<file path="src/rtl/fetch_unit_pkg.sv">
// ---------------------------------------------------------------------------
// fetch_unit_pkg
// Shared definitions for the instruction fetch unit: the fetch FSM state
// type, the datapath word width, and the default reset PC / halt opcode
// used as parameter defaults by fetch_unit.
// No ports (package).
// ---------------------------------------------------------------------------
package fetch_unit_pkg;

    localparam int WORD_W = 32;

    // "init" address: one word below zero, so the first fetch after start
    // lands on address 0 (RESET_PC + 4 wraps modulo 2^32).
    localparam logic [WORD_W-1:0] RESET_PC = 32'hFFFF_FFFC;

    localparam logic [5:0] HALT_OPCODE = 6'b111111;

    typedef enum logic [1:0] {
        ST_INIT,
        ST_RUN,
        ST_HALT
    } fetch_state_e;

endpackage

</file>
<file path="src/rtl/fetch_unit_if.sv">
// ---------------------------------------------------------------------------
// fetch_unit_if
// Bundles the fetch unit's control inputs, instruction-memory bus and IF
// register outputs.
//   master : the fetch unit (drives pc_out and the IF register outputs)
//   slave  : the surroundings (memory + pipeline control)
// Signals:
//   start, stall, redirect_valid, redirect_target, instr_in  -> into fetch
//   pc_out, if_valid, if_pc, if_instr, halted                -> out of fetch
//   fetch_count (only with FETCH_PERF_COUNT_EN defined)      -> out of fetch
// ---------------------------------------------------------------------------
interface fetch_unit_if;
    import fetch_unit_pkg::*;

    logic              start;
    logic              stall;
    logic              redirect_valid;
    logic [WORD_W-1:0] redirect_target;
    logic [WORD_W-1:0] instr_in;
    logic [WORD_W-1:0] pc_out;
    logic              if_valid;
    logic [WORD_W-1:0] if_pc;
    logic [WORD_W-1:0] if_instr;
    logic              halted;
`ifdef FETCH_PERF_COUNT_EN
    logic [WORD_W-1:0] fetch_count;
`endif

    modport master (
        input  start, stall, redirect_valid, redirect_target, instr_in,
`ifdef FETCH_PERF_COUNT_EN
        output fetch_count,
`endif
        output pc_out, if_valid, if_pc, if_instr, halted
    );

    modport slave (
        output start, stall, redirect_valid, redirect_target, instr_in,
`ifdef FETCH_PERF_COUNT_EN
        input  fetch_count,
`endif
        input  pc_out, if_valid, if_pc, if_instr, halted
    );

endinterface

</file>
<file path="src/rtl/fetch_unit.sv">
// ---------------------------------------------------------------------------
// fetch_unit
// Single-stage instruction fetch: PC register, INIT/RUN/HALT FSM and the IF
// pipeline register. Instruction memory is combinational (instr_in answers
// pc_out in the same cycle), so an instruction appears in the IF register
// one cycle after its address is on pc_out.
// Ports:
//   clk    : clock, all state on rising edge
//   rst_n  : asynchronous active-low reset
//   bus    : fetch_unit_if.master (see fetch_unit_if.sv)
// Parameters: RESET_PC, IMEM_SIZE (words), HALT_OPCODE.
// Optional feature: define FETCH_PERF_COUNT_EN to add the fetch_count
// performance counter (counts instructions captured into the IF register).
// ---------------------------------------------------------------------------
module fetch_unit #(
    parameter logic [31:0] RESET_PC    = fetch_unit_pkg::RESET_PC,
    parameter int unsigned IMEM_SIZE   = 128,
    parameter logic [5:0]  HALT_OPCODE = fetch_unit_pkg::HALT_OPCODE
) (
    input logic          clk,
    input logic          rst_n,
    fetch_unit_if.master bus
);
    import fetch_unit_pkg::*;

    fetch_state_e      state_q, state_d;
    logic [WORD_W-1:0] pc_q, pc_d;
    logic              if_valid_q, if_valid_d;
    logic [WORD_W-1:0] if_pc_q, if_pc_d;
    logic [WORD_W-1:0] if_instr_q, if_instr_d;
    logic              capture;
    logic              out_of_range;
    logic              is_halt_op;

    assign out_of_range = {2'b00, pc_q[WORD_W-1:2]} >= IMEM_SIZE;
    assign is_halt_op   = bus.instr_in[31:26] == HALT_OPCODE;

    // Next-state logic. Priority inside RUN: redirect beats stall (a taken
    // branch must never be lost), stall beats everything else, and running
    // off the end of memory halts without capturing the garbage word.
    always_comb begin
        state_d    = state_q;
        pc_d       = pc_q;
        if_valid_d = if_valid_q;
        if_pc_d    = if_pc_q;
        if_instr_d = if_instr_q;
        capture    = 1'b0;

        case (state_q)
            ST_INIT: begin
                if (bus.start) begin
                    pc_d    = '0;
                    state_d = ST_RUN;
                end
            end
            ST_RUN: begin
                if (bus.redirect_valid) begin
                    // Masking keeps the fetch word-aligned and consumes all
                    // target bits.
                    pc_d       = bus.redirect_target & ~32'h3;
                    if_valid_d = 1'b0;
                end else if (bus.stall) begin
                    // hold everything
                end else if (out_of_range) begin
                    state_d    = ST_HALT;
                    if_valid_d = 1'b0;
                end else begin
                    capture    = 1'b1;
                    if_instr_d = bus.instr_in;
                    if_pc_d    = pc_q;
                    if_valid_d = 1'b1;
                    // The halt instruction itself is forwarded; fetch stops
                    // on its address.
                    if (is_halt_op) begin
                        state_d = ST_HALT;
                    end else begin
                        pc_d = pc_q + 32'd4;
                    end
                end
            end
            ST_HALT: begin
                // Keep the last instruction visible until downstream takes it.
                if (!bus.stall) begin
                    if_valid_d = 1'b0;
                end
            end
            default: state_d = ST_INIT;
        endcase
    end

    always_ff @(posedge clk or negedge rst_n) begin
        if (!rst_n) begin
            state_q    <= ST_INIT;
            pc_q       <= RESET_PC;
            if_valid_q <= 1'b0;
            if_pc_q    <= '0;
            if_instr_q <= {HALT_OPCODE, 26'b0};
        end else begin
            state_q    <= state_d;
            pc_q       <= pc_d;
            if_valid_q <= if_valid_d;
            if_pc_q    <= if_pc_d;
            if_instr_q <= if_instr_d;
        end
    end

`ifdef FETCH_PERF_COUNT_EN
    logic [WORD_W-1:0] fetch_count_q, fetch_count_d;

    always_comb begin
        fetch_count_d = fetch_count_q;
        if (capture) begin
            fetch_count_d = fetch_count_q + 32'd1;
        end
    end

    always_ff @(posedge clk or negedge rst_n) begin
        if (!rst_n) begin
            fetch_count_q <= '0;
        end else begin
            fetch_count_q <= fetch_count_d;
        end
    end

    assign bus.fetch_count = fetch_count_q;
`endif

    assign bus.pc_out   = pc_q;
    assign bus.if_valid = if_valid_q;
    assign bus.if_pc    = if_pc_q;
    assign bus.if_instr = if_instr_q;
    assign bus.halted   = (state_q == ST_HALT);

endmodule

</file>
<file path="src/flat_wrapper.sv">
// flat-port wrapper written by rule: the top's interface ports become plain ports
module fetch_unit_flat import fetch_unit_pkg::*;
#(
    parameter logic [31:0] RESET_PC    = fetch_unit_pkg::RESET_PC,
    parameter int unsigned IMEM_SIZE   = 128,
    parameter logic [5:0]  HALT_OPCODE = fetch_unit_pkg::HALT_OPCODE
)
  (clk, rst_n, bus_start, bus_stall, bus_redirect_valid, bus_redirect_target, bus_instr_in, bus_pc_out, bus_if_valid, bus_if_pc, bus_if_instr, bus_halted);
  fetch_unit_if bus_i ();
  input logic clk;
  input logic rst_n;
  input wire logic [$bits(bus_i.start)-1:0] bus_start;
  input wire logic [$bits(bus_i.stall)-1:0] bus_stall;
  input wire logic [$bits(bus_i.redirect_valid)-1:0] bus_redirect_valid;
  input wire logic [$bits(bus_i.redirect_target)-1:0] bus_redirect_target;
  input wire logic [$bits(bus_i.instr_in)-1:0] bus_instr_in;
  output wire logic [$bits(bus_i.pc_out)-1:0] bus_pc_out;
  output wire logic [$bits(bus_i.if_valid)-1:0] bus_if_valid;
  output wire logic [$bits(bus_i.if_pc)-1:0] bus_if_pc;
  output wire logic [$bits(bus_i.if_instr)-1:0] bus_if_instr;
  output wire logic [$bits(bus_i.halted)-1:0] bus_halted;
  assign bus_i.start = bus_start;
  assign bus_i.stall = bus_stall;
  assign bus_i.redirect_valid = bus_redirect_valid;
  assign bus_i.redirect_target = bus_redirect_target;
  assign bus_i.instr_in = bus_instr_in;
  assign bus_pc_out = bus_i.pc_out;
  assign bus_if_valid = bus_i.if_valid;
  assign bus_if_pc = bus_i.if_pc;
  assign bus_if_instr = bus_i.if_instr;
  assign bus_halted = bus_i.halted;
  fetch_unit #(.RESET_PC(RESET_PC), .IMEM_SIZE(IMEM_SIZE), .HALT_OPCODE(HALT_OPCODE)) u_core (.clk(clk), .rst_n(rst_n), .bus(bus_i));
endmodule
</file>
<file path="config.mk">
export PLATFORM = ihp-sg13g2
export DESIGN_NAME = fetch_unit_flat
export DESIGN_NICKNAME = d
export VERILOG_FILES = /design/src/rtl/fetch_unit_pkg.sv /design/src/rtl/fetch_unit_if.sv /design/src/rtl/fetch_unit.sv /design/src/flat_wrapper.sv
export SDC_FILE = /design/constraint.sdc
export NUM_CORES = 1
export LEC_CHECK = 0
export BUFFER_PORTS_ARGS = -buffer_cell sg13g2_buf_1
export CORE_AREA = 18 18 135 161
export DETAILED_ROUTE_END_ITERATION = 6
export DIE_AREA = 0 0 153 179
export GPL_ROUTABILITY_DRIVEN = 0
export PLACE_DENSITY = 0.81
export SYNTH_ARGS = -nofsm -noshare
export SYNTH_HDL_FRONTEND = slang
export SYNTH_SLANG_ARGS = --single-unit
</file>
<file path="constraint.sdc">
create_clock -name clk -period 1.3 [get_ports clk]
set_input_delay 0.065 -clock clk [delete_from_list [all_inputs] [get_ports clk]]
set_output_delay 0.065 -clock clk [all_outputs]
set_load 0.01 [all_outputs]
</file>
==> results of run 1 <==
[per-layer routing]
| layer | part of all wire | track usage | vias up | routed length, um |
|---|---|---|---|---|
| Metal1 | - | - | 1780 | - |
| Metal2 | 0.60 | 0.2415 | 1521 | 10600 |
| Metal3 | 0.38 | 0.1157 | 70 | 6602 |
| Metal4 | 0.020 | 0 | 0 | 354 |
| Metal5 | 0 | 0 | - | 0 |
[worst min-delay path by stage]
stage	to	cells past startpoint	slack, ns	start
after CTS	u_core.bus.pc_out[7]$_DFFE_PN1P_	3	0.003	bus_redirect_target[7]
final	u_core.bus.pc_out[7]$_DFFE_PN1P_	3	0.03	bus_redirect_target[7]
after detailed placement	u_core.bus.pc_out[24]$_DFFE_PN1P_	2	0.19	bus_redirect_target[24]
after global routing	u_core.bus.pc_out[3]$_DFFE_PN1P_	3	0.02	bus_redirect_target[3]
after global placement	u_core.bus.pc_out[18]$_DFFE_PN1P_	2	0.19	bus_redirect_target[18]
after floorplan	u_core.bus.pc_out[10]$_DFFE_PN1P_	1	0.13	bus_redirect_target[10]
[worst reg2reg max path, stage by stage (launching register included)]
cell and delay [ns]:
dfrbpq_1 0.19, nand4_1 0.18, nor4_2 0.21, and4_2 0.27
buf_16 0.12, buf_1 0.08, mux2_1 0.17
[metrics by stage]
step	hold slack, ns	utilization
2_1_floorplan	0.1339	-
3_3_place_gp	0.1939	0.5199
3_5_place_dp	0.1939	0.5199
4_1_cts	0.003474	0.6289
5_1_grt	0.01662	0.6498
6_report	0.02552	0.6498
[logic make-up (layout without fill, tap and decap cells)]
kind of cell    count (synthesis)  count (layout)
buf+inv                        59             341
simple gates                   92              92
mux                            27              27
compound gates                 59              59
flops                          95              95
other cells                     1               4
[flip-flops by register name (all words and copies together), names as in the netlist]
signal	cells
u_core.bus.pc_out	30
u_core.bus.if_valid	1
u_core.state_q	2
u_core.bus.if_instr	32
u_core.bus.if_pc	30
[area by class of cell]
cell class | count | area, um2 | share of cell area
clock inverters | 1 | 5.443 | 0.0005135
multi-input cells | 178 | 2003 | 0.1890
flip-flops and latches | 95 | 4656 | 0.4392
inverters | 40 | 217.7 | 0.02054
clock buffers | 17 | 749.3 | 0.07070
tie cells | 4 | 29.03 | 0.002739
repair buffers | 283 | 2939 | 0.2773
[where the power goes]
group | internal (uW) | switching (uW)
Sequential | 4640 | 213
Combinational | 684 | 939
Clock | 1840 | 836
Total | 7160 | 1990
[cells in the final DEF (no fill, tap or decap), types with 4 or more instances in the layout]
| master | instances |
|---|---|
| dlygate4sd3_1 | 61 |
| dfrbpq_1 | 94 |
| nand2_1 | 19 |
| a21o_1 | 8 |
| a21oi_2 | 8 |
| inv_1 | 41 |
| buf_16 | 21 |
| buf_1 | 201 |
| nor2_1 | 9 |
| buf_2 | 7 |
| nor2_2 | 6 |
| o21ai_1 | 11 |
| a22oi_1 | 28 |
| and2_1 | 25 |
| nand4_1 | 6 |
| buf_8 | 8 |
| tielo | 4 |
| nor3_1 | 5 |
| nand3_1 | 11 |
| mux2_1 | 27 |
[timing repair]
item	CTS	global route
gates resized for setup	3	36
pin swaps	3	8
endpoints found under the hold margin	61	0
setup buffers	3	8
setup endpoints to repair	29	66
hold buffers	61	0
==> results.md, run 1 <==
- Vias: 3,371
- Post-placement setup slack: -0.05186 ns
- Crit path to: u_core.bus.if_instr[10]$_DFFE_PN0P_
- TritonCTS clock tree: done
- Total Die Area: 27,390 um2
- Die Height: 179 um
- Horiz. Die Dim: 153 um
- Cell with the most instances after synthesis: dfrbpq_1
- Data required time of the critical path: 1.46 ns
- Unrepaired setup endpoints after global routing: true
- Violations in the final reports: fanout limit, setup timing
- Detailed-placement wirelength estimate: 12,540 um
- Worst Setup Slack, final: -0.05445 ns
- Most common library cells after synthesis: dfrbpq_1, inv_1, a22oi_1
- Longest individual stage delay on the worst path: 0.27 ns
- Maximum buffer depth of the clock tree: 2
- Later-pin clock latency in the skew report: 0.29 ns
- Post-synthesis instance area: 7038 um2
- Site Rows: 37
- Simple-gate share of the synthesized area: 0.1165
- Total I/O pin count: 167
- Complex-gate fraction of the synthesized area: 0.08880
- Sum of buffers and inverters on the critical path: 2
- Worst R2R Start: u_core.bus.pc_out[25]$_DFFE_PN1P_
- Slack of the worst reg-to-reg path: -0.05 ns
- Residual antenna-violating net count after detailed routing: 0
- Number of global-route vias before repair: 3,500
- Layout cell share with drive strength beyond 1: 0.09061
- Worst clock skew: 0.006590 ns
- Hold Fails Final Rpt: 0
- Synth Flop Type: dfrbpq_1
- Total of warnings raised by yosys: 1
- DR vias/cell: 5.455
- Antenna violations before repair: 0
- Status: complete, but fails checks
- Leading area contributor after synthesis: dfrbpq_1
- Static power due to leakage: 0.4532 uW
- Starting Density: 0.4314
- Count of mapped cells out of synthesis: 333
- Number of fill cells in the layout: 762
- Total power of the final layout: 9149 uW
- Cell area power density: 863.1 nW/um2
- Cell area after layout: 10,600 um2
- Stages on the worst setup path: 6
- Final worst-path cycle share: 1.042
- Library cell contributing the largest single delay on the critical path: and4_2
- CP Launch Point: u_core.bus.pc_out[25]$_DFFE_PN1P_
- Remaining max-slew budget at the tightest pin: 0.8948
- Non-filler cells, final: 618
- Cells traversed along the worst timing path: nand4_1 -> nor4_2 -> and4_2 -> buf_16 -> buf_1 -> mux2_1
- Worst setup path class: reg2reg
- First-pass GRT wire length: 25,510 um
- Number of distinct library cells after synthesis: 27
- Maximum fanout count along the critical path: 8
- Length of the first detailed-routing pass in iterations: 4
- Share of the yosys chip area belonging to registers: 0.6614
- Maxcap violations: 0
- Drc violations: 0
- Peak supply drop: 0.02916 V
- Number of cells in the design after placement: 529
- Cell class contributing the biggest share of worst-path delay: simple AND/OR/NAND/NOR gates
- Clock root buffer: buf_8
- Maximum number of pins on one net before global-route repair: 17
- Main combinational cell family by area after synthesis: simple AND/OR/NAND/NOR gates
- Standard cell core area: 16,310 um2
- Type of element launching the critical path: register
- Well Taps: 0
- Xor/xnor share of the synthesized area: 0
- Total clock buffers created by CTS: 17
- Synth-to-layout area growth: 50.61%
- GR Overflow Total: 0
- Worst R2R End: u_core.bus.if_instr[10]$_DFFE_PN0P_
- Number of pins with negative max-slew slack in the final report: 0
- Placed Instance Area: 8481 um2
- Number of flip-flops and latches in the synthesized netlist: 95
- Fin nets: 688
- Synth top area cells: dfrbpq_1, mux2_1, a22oi_1
- Average wire length per cell after detail routing: 28.41 um
- Number of H-tree branching levels: 4
- DRC marker count from the first detailed-route iteration: 212
- Actual slew at the worst max-slew pin: 0.2639 ns
- Count of cells along the worst register-to-register path: 6
- Clock slew at reported path FFs: 0.03 ns
- Pins over their fanout limit: 1
- Upper clock frequency limit: 738.3 MHz
- Quantity of I/O buffers inserted on ports: 160
- Share of synthesized area spent on multiplexers: 0.06962
- Fraction of synthesized cell area taken by the top area cell type: 0.6614
- Clock sink count: 95
- Arrival @ worst endpoint: 1.52 ns
- Endpoint kind of the worst setup timing path: register
- Final wirelength: 17,560 um
- Total routing usage reported by global routing: 0.08488
- Setup TNS after final layout: -0.8496 ns
- Average footprint of a synthesized cell: 21.14 um2
- Post-route minimum period: 1.354 ns
- Final Setup Violations: 42
- Diodes inserted: 0
- Type of the worst min-delay path: in2reg
(Power assumes the default switching activity.)
==> run 2, diff against run 1 <==
- CORE_AREA: 18 18 135 161 -> 18 18 134 159
- CTS_BUF_LIST: unset -> sg13g2_buf_4 sg13g2_buf_8
- DIE_AREA: 0 0 153 179 -> 0 0 152 177
- PLACE_DENSITY: 0.81 -> 0.82
==> results.md, run 2 (synthesis results as in run 1) <==
- Site Rows: 37
- Total power of the final layout: 7998 uW
- Clock sink count: 95
- DRC marker count from the first detailed-route iteration: 214
- DR vias/cell: 5.615
- Synth-to-layout area growth: 37.05%
- Starting Density: 0.4350
- Detailed-placement wirelength estimate: 12,340 um
- Final wirelength: 15,900 um
- Data required time of the critical path: 1.41 ns
- Sum of Metal4 wire segment lengths after detailed routing: 513 um
- Total routing usage reported by global routing: 0.07908
- Final worst-path cycle share: 0.9859
- Maximum fanout count along the critical path: 4
- Type of the worst min-delay path: in2reg
- Standard cell core area: 16,180 um2
- Area taken by flip-flops and latches: 4659 um2
- Static power due to leakage: 0.4784 uW
- Switching part of the total: 0.2227
- First-pass GRT wire length: 23,590 um
- Cell area after layout: 9645 um2
- Peak supply drop: 0.01178 V
- Fin nets: 654
- Power Internal: 6217 uW
- Number of H-tree branching levels: 4
- Final Setup Violations: 0
- Well Taps: 0
- Violations in the final reports: fanout limit
- Upper clock frequency limit: 780.3 MHz
- Maximum number of pins on one net before global-route repair: 17
- Quantity of I/O buffers inserted on ports: 160
- Share of total power in the clock network: 0.204
- Share of power burned in combinational logic: 0.189
- Worst setup path class: reg2reg
- Commonest non-fill, non-tap cells in the layout: buf_1, dfrbpq_1, inv_1
- Vias: 3,279
- Post-route minimum period: 1.282 ns
- Endpoint kind of the worst setup timing path: register
- Switching power of the nets: 1781 uW
- Length of the first detailed-routing pass in iterations: 4
- Type of element launching the critical path: register
- Power share of the sequential group: 0.608
- Cell area power density: 829.3 nW/um2
- Detailed-routed wire length on Metal3: 6099 um
- Placed Instance Area: 8466 um2
- Residual antenna-violating net count after detailed routing: 0
- Average wire length per cell after detail routing: 27.23 um
- Number of pins with negative max-slew slack in the final report: 0
- Remaining max-slew budget at the tightest pin: 0.9044
- Status: complete, but fails checks
- Wire length the detailed router placed on Metal2: 9290 um
- Actual slew at the worst max-slew pin: 0.2396 ns
- Horiz. Die Dim: 152 um
- Diodes inserted: 0
- Number of global-route vias before repair: 3,307
- Clock root buffer: buf_8
- Arrival @ worst endpoint: 1.39 ns
- Antenna violations before repair: 0
- Hold Fails Final Rpt: 0
- Clock slew at reported path FFs: 0.03 ns
- Most common cell after layout, fill and taps aside: buf_1
- Die Height: 177 um
- Post-placement setup slack: -0.03123 ns
- Multi-input logic area: 1941 um2
- GR Overflow Total: 0
- Maxcap violations: 0
- Total Die Area: 26,900 um2
- Worst Setup Slack, final: 0.01836 ns
- Maximum buffer depth of the clock tree: 2
- Number of fill cells in the layout: 819
- Worst clock skew: 0.006401 ns
- Total I/O pin count: 167
- Largest register FFs: 32
- TritonCTS clock tree: done
- Later-pin clock latency in the skew report: 0.23 ns
- Unrepaired setup endpoints after global routing: true
- Layout cell share with drive strength beyond 1: 0.07534
- Setup TNS after final layout: 0 ns
- Drc violations: 0
- Total clock buffers created by CTS: 17
- Pins over their fanout limit: 1
run 2: cell count changes in the layout (fill, tap and decap cells not counted), moves of 6 or more:
| cell | before | now |
|---|---|---|
| dlygate4sd3_1 | 61 | 35 |
| buf_16 | 21 | 3 |
| buf_8 | 8 | 24 |
| buf_1 | 201 | 192 |
| a21oi_1 | 2 | 9 |
| a21oi_2 | 8 | 1 |
| nor2_1 | 9 | 15 |
| nor2_2 | 6 | 0 |
run 2: path summary, 6_finish.rpt:
check | start | endpoint | slack (ns) | cells past startpoint
min | bus_instr_in[7] | u_core.bus.if_instr[7]$_DFFE_PN0P_ | 0.03 | 2
min reg2reg | u_core.bus.if_pc[13]$_DFFE_PN0P_ | u_core.bus.if_pc[13]$_DFFE_PN0P_ | 0.27 | 1
min in group asynchronous | rst_n | u_core.bus.pc_out[29]$_DFFE_PN1P_ | 0.14 | 1
max reg2reg | u_core.bus.pc_out[9]$_DFFE_PN1P_ | u_core.bus.pc_out[9]$_DFFE_PN1P_ | 0.02 | 8
max in group asynchronous | rst_n | u_core.bus.if_pc[17]$_DFFE_PN0P_ | 0.67 | 3
max | u_core.bus.pc_out[9]$_DFFE_PN1P_ | u_core.bus.pc_out[9]$_DFFE_PN1P_ | 0.02 | 8
run 2: area by class of cell:
| cell class | count | area share |
|---|---|---|
| flip-flops and latches | 95 | 0.4831 |
| repair buffers | 249 | 0.2479 |
| multi-input cells | 178 | 0.2013 |
| clock buffers | 17 | 0.04157 |
| inverters | 40 | 0.02257 |
| tie cells | 4 | 0.003010 |
| clock inverters | 1 | 0.0005643 |
run 2: stage by stage:
stage	hold slack [ns]	util	std cells
finish	0.02785	0.5962	584
global route	0.002718	0.5962	584
CTS	0.01348	0.5796	572
detailed placement	0.1965	0.5233	521
global placement	0.1948	0.5233	521
floorplan	0.1339	-	336
run 2: critical path, stage by stage, from the launching register on:
cell and delay [ns]:
dfrbpq_1 0.19, nand4_1 0.13, nor4_2 0.19, buf_2 0.13, buf_1 0.07, nand3_1 0.11, buf_2 0.12, a21o_1 0.12
a21o_1 0.10
run 2: per-layer routing:
metal | up-vias | global-route usage | share of wire
Metal1 | 1702 | - | -
Metal2 | 1499 | 0.2231 | 0.58
Metal3 | 78 | 0.1083 | 0.38
Metal4 | 0 | 0.0008654 | 0.032
Metal5 | - | 0 | 0
run 2: power by group through the flow:
stage | clock network, uW | registers (uW) | logic (uW)
global placement | 0 | 4860 | 1350
floorplan | 0 | 4850 | 758
finish | 1630 | 4860 | 1510
global route | 1780 | 4900 | 1660
detailed placement | 0 | 4890 | 1390
CTS | 1670 | 4850 | 1460
run 2: what timing repair did:
| action | in CTS | in global routing |
|---|---|---|
| endpoints found under the hold margin | 29 | 6 |
| gates resized for setup | 1 | 15 |
| endpoints found under the setup margin | 19 | 55 |
| pin swaps | 1 | 4 |
| hold buffers | 29 | 6 |
| setup buffers | 4 | 6 |
==> run 3, diff against run 2 <==
- ABC_AREA: unset -> 1
- CORE_AREA: 18 18 134 159 -> 18 18 137 164
- DIE_AREA: 0 0 152 177 -> 0 0 155 182
==> results.md, run 3 <==
- Maximum buffer depth of the clock tree: 2
- Final wirelength: 17,530 um
- Status: complete, but fails checks
- Number of fill cells in the layout: 879
- Number of distinct library cells after synthesis: 21
- Commonest non-fill, non-tap cells in the layout: buf_1, nand2_1, dfrbpq_1
- Metal2 routing resource usage after global routing: 0.2117
- Total of warnings raised by yosys: 1
- Starting Density: 0.4479
- Quantity of I/O buffers inserted on ports: 160
- Non-filler cells, final: 677
- Post-route minimum period: 1.246 ns
- Synth top area cells: dfrbpq_1, nand2_1, mux2_1
- First-pass GRT wire length: 26,090 um
- Layout cell share with drive strength beyond 1: 0.1123
- Total Die Area: 28,210 um2
- Worst R2R End: u_core.bus.pc_out[4]$_DFFE_PN1P_
- Fraction of synthesized cell area taken by the top area cell type: 0.6101
- Residual antenna-violating net count after detailed routing: 0
- Worst clock skew: 0.007975 ns
- Post-placement setup slack: -0.03062 ns
- Number of cells in the design after placement: 636
- Library cell contributing the largest single delay on the critical path: dfrbpq_1
- Upper clock frequency limit: 802.2 MHz
- Largest register FFs: 32
- Static power due to leakage: 0.5101 uW
- Type of the worst min-delay path: in2reg
- Detailed-placement wirelength estimate: 14,040 um
- Data required time of the critical path: 1.41 ns
- Metal3 layer usage reported by global route: 0.1279
- Hold_sp: bus_instr_in[26]
- Length of the first detailed-routing pass in iterations: 4
- Worst setup path class: reg2reg
- Multi-input logic area: 2522 um2
- TritonCTS clock tree: done
- Longest individual stage delay on the worst path: 0.20 ns
- DR vias/cell: 5.417
- Total clock buffers created by CTS: 17
- Pins over their fanout limit: 1
- Diodes inserted: 0
- Arrival @ worst endpoint: 1.36 ns
- Final worst-path cycle share: 0.9588
- Most common cell after layout, fill and taps aside: buf_1
- Cells traversed along the worst timing path: inv_1 -> nor3_1 -> nand2_1 -> nor2_1 -> nand4_1 -> buf_2 -> buf_2 -> nand3_1 -> nand2_1
- Type of element launching the critical path: register
- Peak supply drop: 0.01017 V
- Most common library cells after synthesis: nand2_1, dfrbpq_1, inv_1
- Well Taps: 0
- Drc violations: 0
- Cell area power density: 866.2 nW/um2
- Leading area contributor after synthesis: dfrbpq_1
- Standard cell core area: 17,030 um2
- Cell with the most instances after synthesis: nand2_1
- Number of H-tree branching levels: 4
- Antenna violations before repair: 0
- Synth-to-layout area growth: 30.00%
- Number of global-route vias before repair: 3,665
- Worst Setup Slack, final: 0.05350 ns
- Clock slew at reported path FFs: 0.03 ns
- Average footprint of a synthesized cell: 17.38 um2
- Maximum number of pins on one net before global-route repair: 17
- Horiz. Die Dim: 155 um
- Clock sink count: 95
- Die Height: 182 um
- Busiest metal layer after global routing: Metal2
- Worst R2R Start: u_core.bus.pc_out[12]$_DFFE_PN1P_
- Fin nets: 747
- Vias: 3,667
- Terminating pin of the worst hold path: u_core.bus.if_instr[26]$_DFFE_PN1P_
- Average wire length per cell after detail routing: 25.89 um
- Remaining max-slew budget at the tightest pin: 0.9028
- Stages on the worst setup path: 9
- Routing usage on Metal4: 0
- GR Overflow Total: 0
- Synth Flop Type: dfrbpq_1
- Post-synthesis instance area: 7628 um2
- Hold Fails Final Rpt: 0
- Count of mapped cells out of synthesis: 439
- Actual slew at the worst max-slew pin: 0.2437 ns
- Maxcap violations: 0
- Final Setup Violations: 0
- Violations in the final reports: fanout limit
- Number of cells on the worst hold path: 2
- Site Rows: 38
- Total routing usage reported by global routing: 0.08264
- Number of pins with negative max-slew slack in the final report: 0
- Later-pin clock latency in the skew report: 0.23 ns
- Share of the yosys chip area belonging to registers: 0.6101
- Slack of the worst reg-to-reg path: 0.05 ns
- Maximum fanout count along the critical path: 8
- Area taken by flip-flops and latches: 4683 um2
- Number of flip-flops and latches in the synthesized netlist: 95
- Clock root buffer: buf_8
- Endpoint kind of the worst setup timing path: register
- DRC marker count from the first detailed-route iteration: 235
- Sum of buffers and inverters on the critical path: 3
- Total I/O pin count: 167
- Count of cells along the worst register-to-register path: 9
- Cell class contributing the biggest share of worst-path delay: simple AND/OR/NAND/NOR gates
[run 3: worst register-to-register path, stage by stage (launching register included)]
cell,delay [ns]
dfrbpq_1,0.20
inv_1,0.05
nor3_1,0.15
nand2_1,0.10
nor2_1,0.08
nand4_1,0.16
buf_2,0.14
buf_2,0.13
nand3_1,0.06
nand2_1,0.06
[run 3: timing repair]
| action | 4_1_cts | 5_1_grt |
|---|---|---|
| endpoints found under the hold margin | 5 | 6 |
| endpoints found under the setup margin | 17 | 83 |
| pin swaps | 1 | 7 |
| resized for setup | 3 | 36 |
| setup buffers | 2 | 11 |
| hold buffers | 5 | 6 |
| cloned | 0 | 0 |
[run 3: area by class of cell]
type	count	share of cell area
Clock buffer	17	0.04044
Inverter	44	0.02470
Clock inverter	1	0.0005489
Multi-Input combinational cell	273	0.2543
Timing Repair Buffer	243	0.2048
Sequential cell	95	0.4723
Tie cell	4	0.002928
[run 3: cell families after synthesis]
| family | after synthesis | synth area share |
|---|---|---|
| compound gates | 25 | 0.03090 |
| mux | 26 | 0.06185 |
| buf+inv | 70 | 0.06351 |
| xor+xnor | 1 | 0.001903 |
| flops | 95 | 0.6101 |
| simple gates | 221 | 0.2307 |
| other cells | 1 | 0.0009515 |
[run 3: metrics by stage]
stage / hold WS (ns) / util / total power, uW / instance area (um2) / setup TNS [ns]
6_report: 0.02057 / 0.5823 / 8589 / 9916 / 0
5_1_grt: 0.0003151 / 0.5823 / 9041 / 9916 / -0.2370
4_1_cts: 0.009062 / 0.5665 / 8462 / 9647 / 0
3_5_place_dp: 0.2333 / 0.5362 / 6778 / 9132 / -0.1676
3_3_place_gp: 0.2263 / 0.5362 / 6692 / 9132 / 0
2_1_floorplan: 0.1465 / - / 6011 / 7650 / 0
[run 3: how the worst max path moves through the flow]
stage                                       from                                  to  slack (ns)
3_3_place_gp       u_core.state_q[0]$_DFFE_PN0P_  u_core.bus.if_instr[5]$_DFFE_PN0P_       0.001
2_1_floorplan      u_core.state_q[0]$_DFFE_PN0P_  u_core.bus.if_instr[0]$_DFFE_PN0P_        0.22
6_report       u_core.bus.pc_out[12]$_DFFE_PN1P_    u_core.bus.pc_out[4]$_DFFE_PN1P_        0.05
4_1_cts        u_core.bus.pc_out[19]$_DFFE_PN1P_     u_core.bus.if_pc[7]$_DFFE_PN0P_       0.006
3_5_place_dp       u_core.state_q[0]$_DFFE_PN0P_  u_core.bus.if_instr[5]$_DFFE_PN0P_       -0.03
5_1_grt        u_core.bus.pc_out[12]$_DFFE_PN1P_   u_core.bus.pc_out[18]$_DFFE_PN1P_       -0.03
[run 3: power by group]
group	internal, uW	switching, uW
Combinational	826	1220
Sequential	4660	235
Clock	954	692
[run 3: routing by layer]
| metal | vias up | part of all wire | routed length, um |
|---|---|---|---|
| Metal5 | - | 0 | 0 |
| Metal3 | 79 | 0.44 | 7759 |
| Metal2 | 1648 | 0.53 | 9358 |
| Metal1 | 1940 | - | - |
| Metal4 | 0 | 0.024 | 412 |
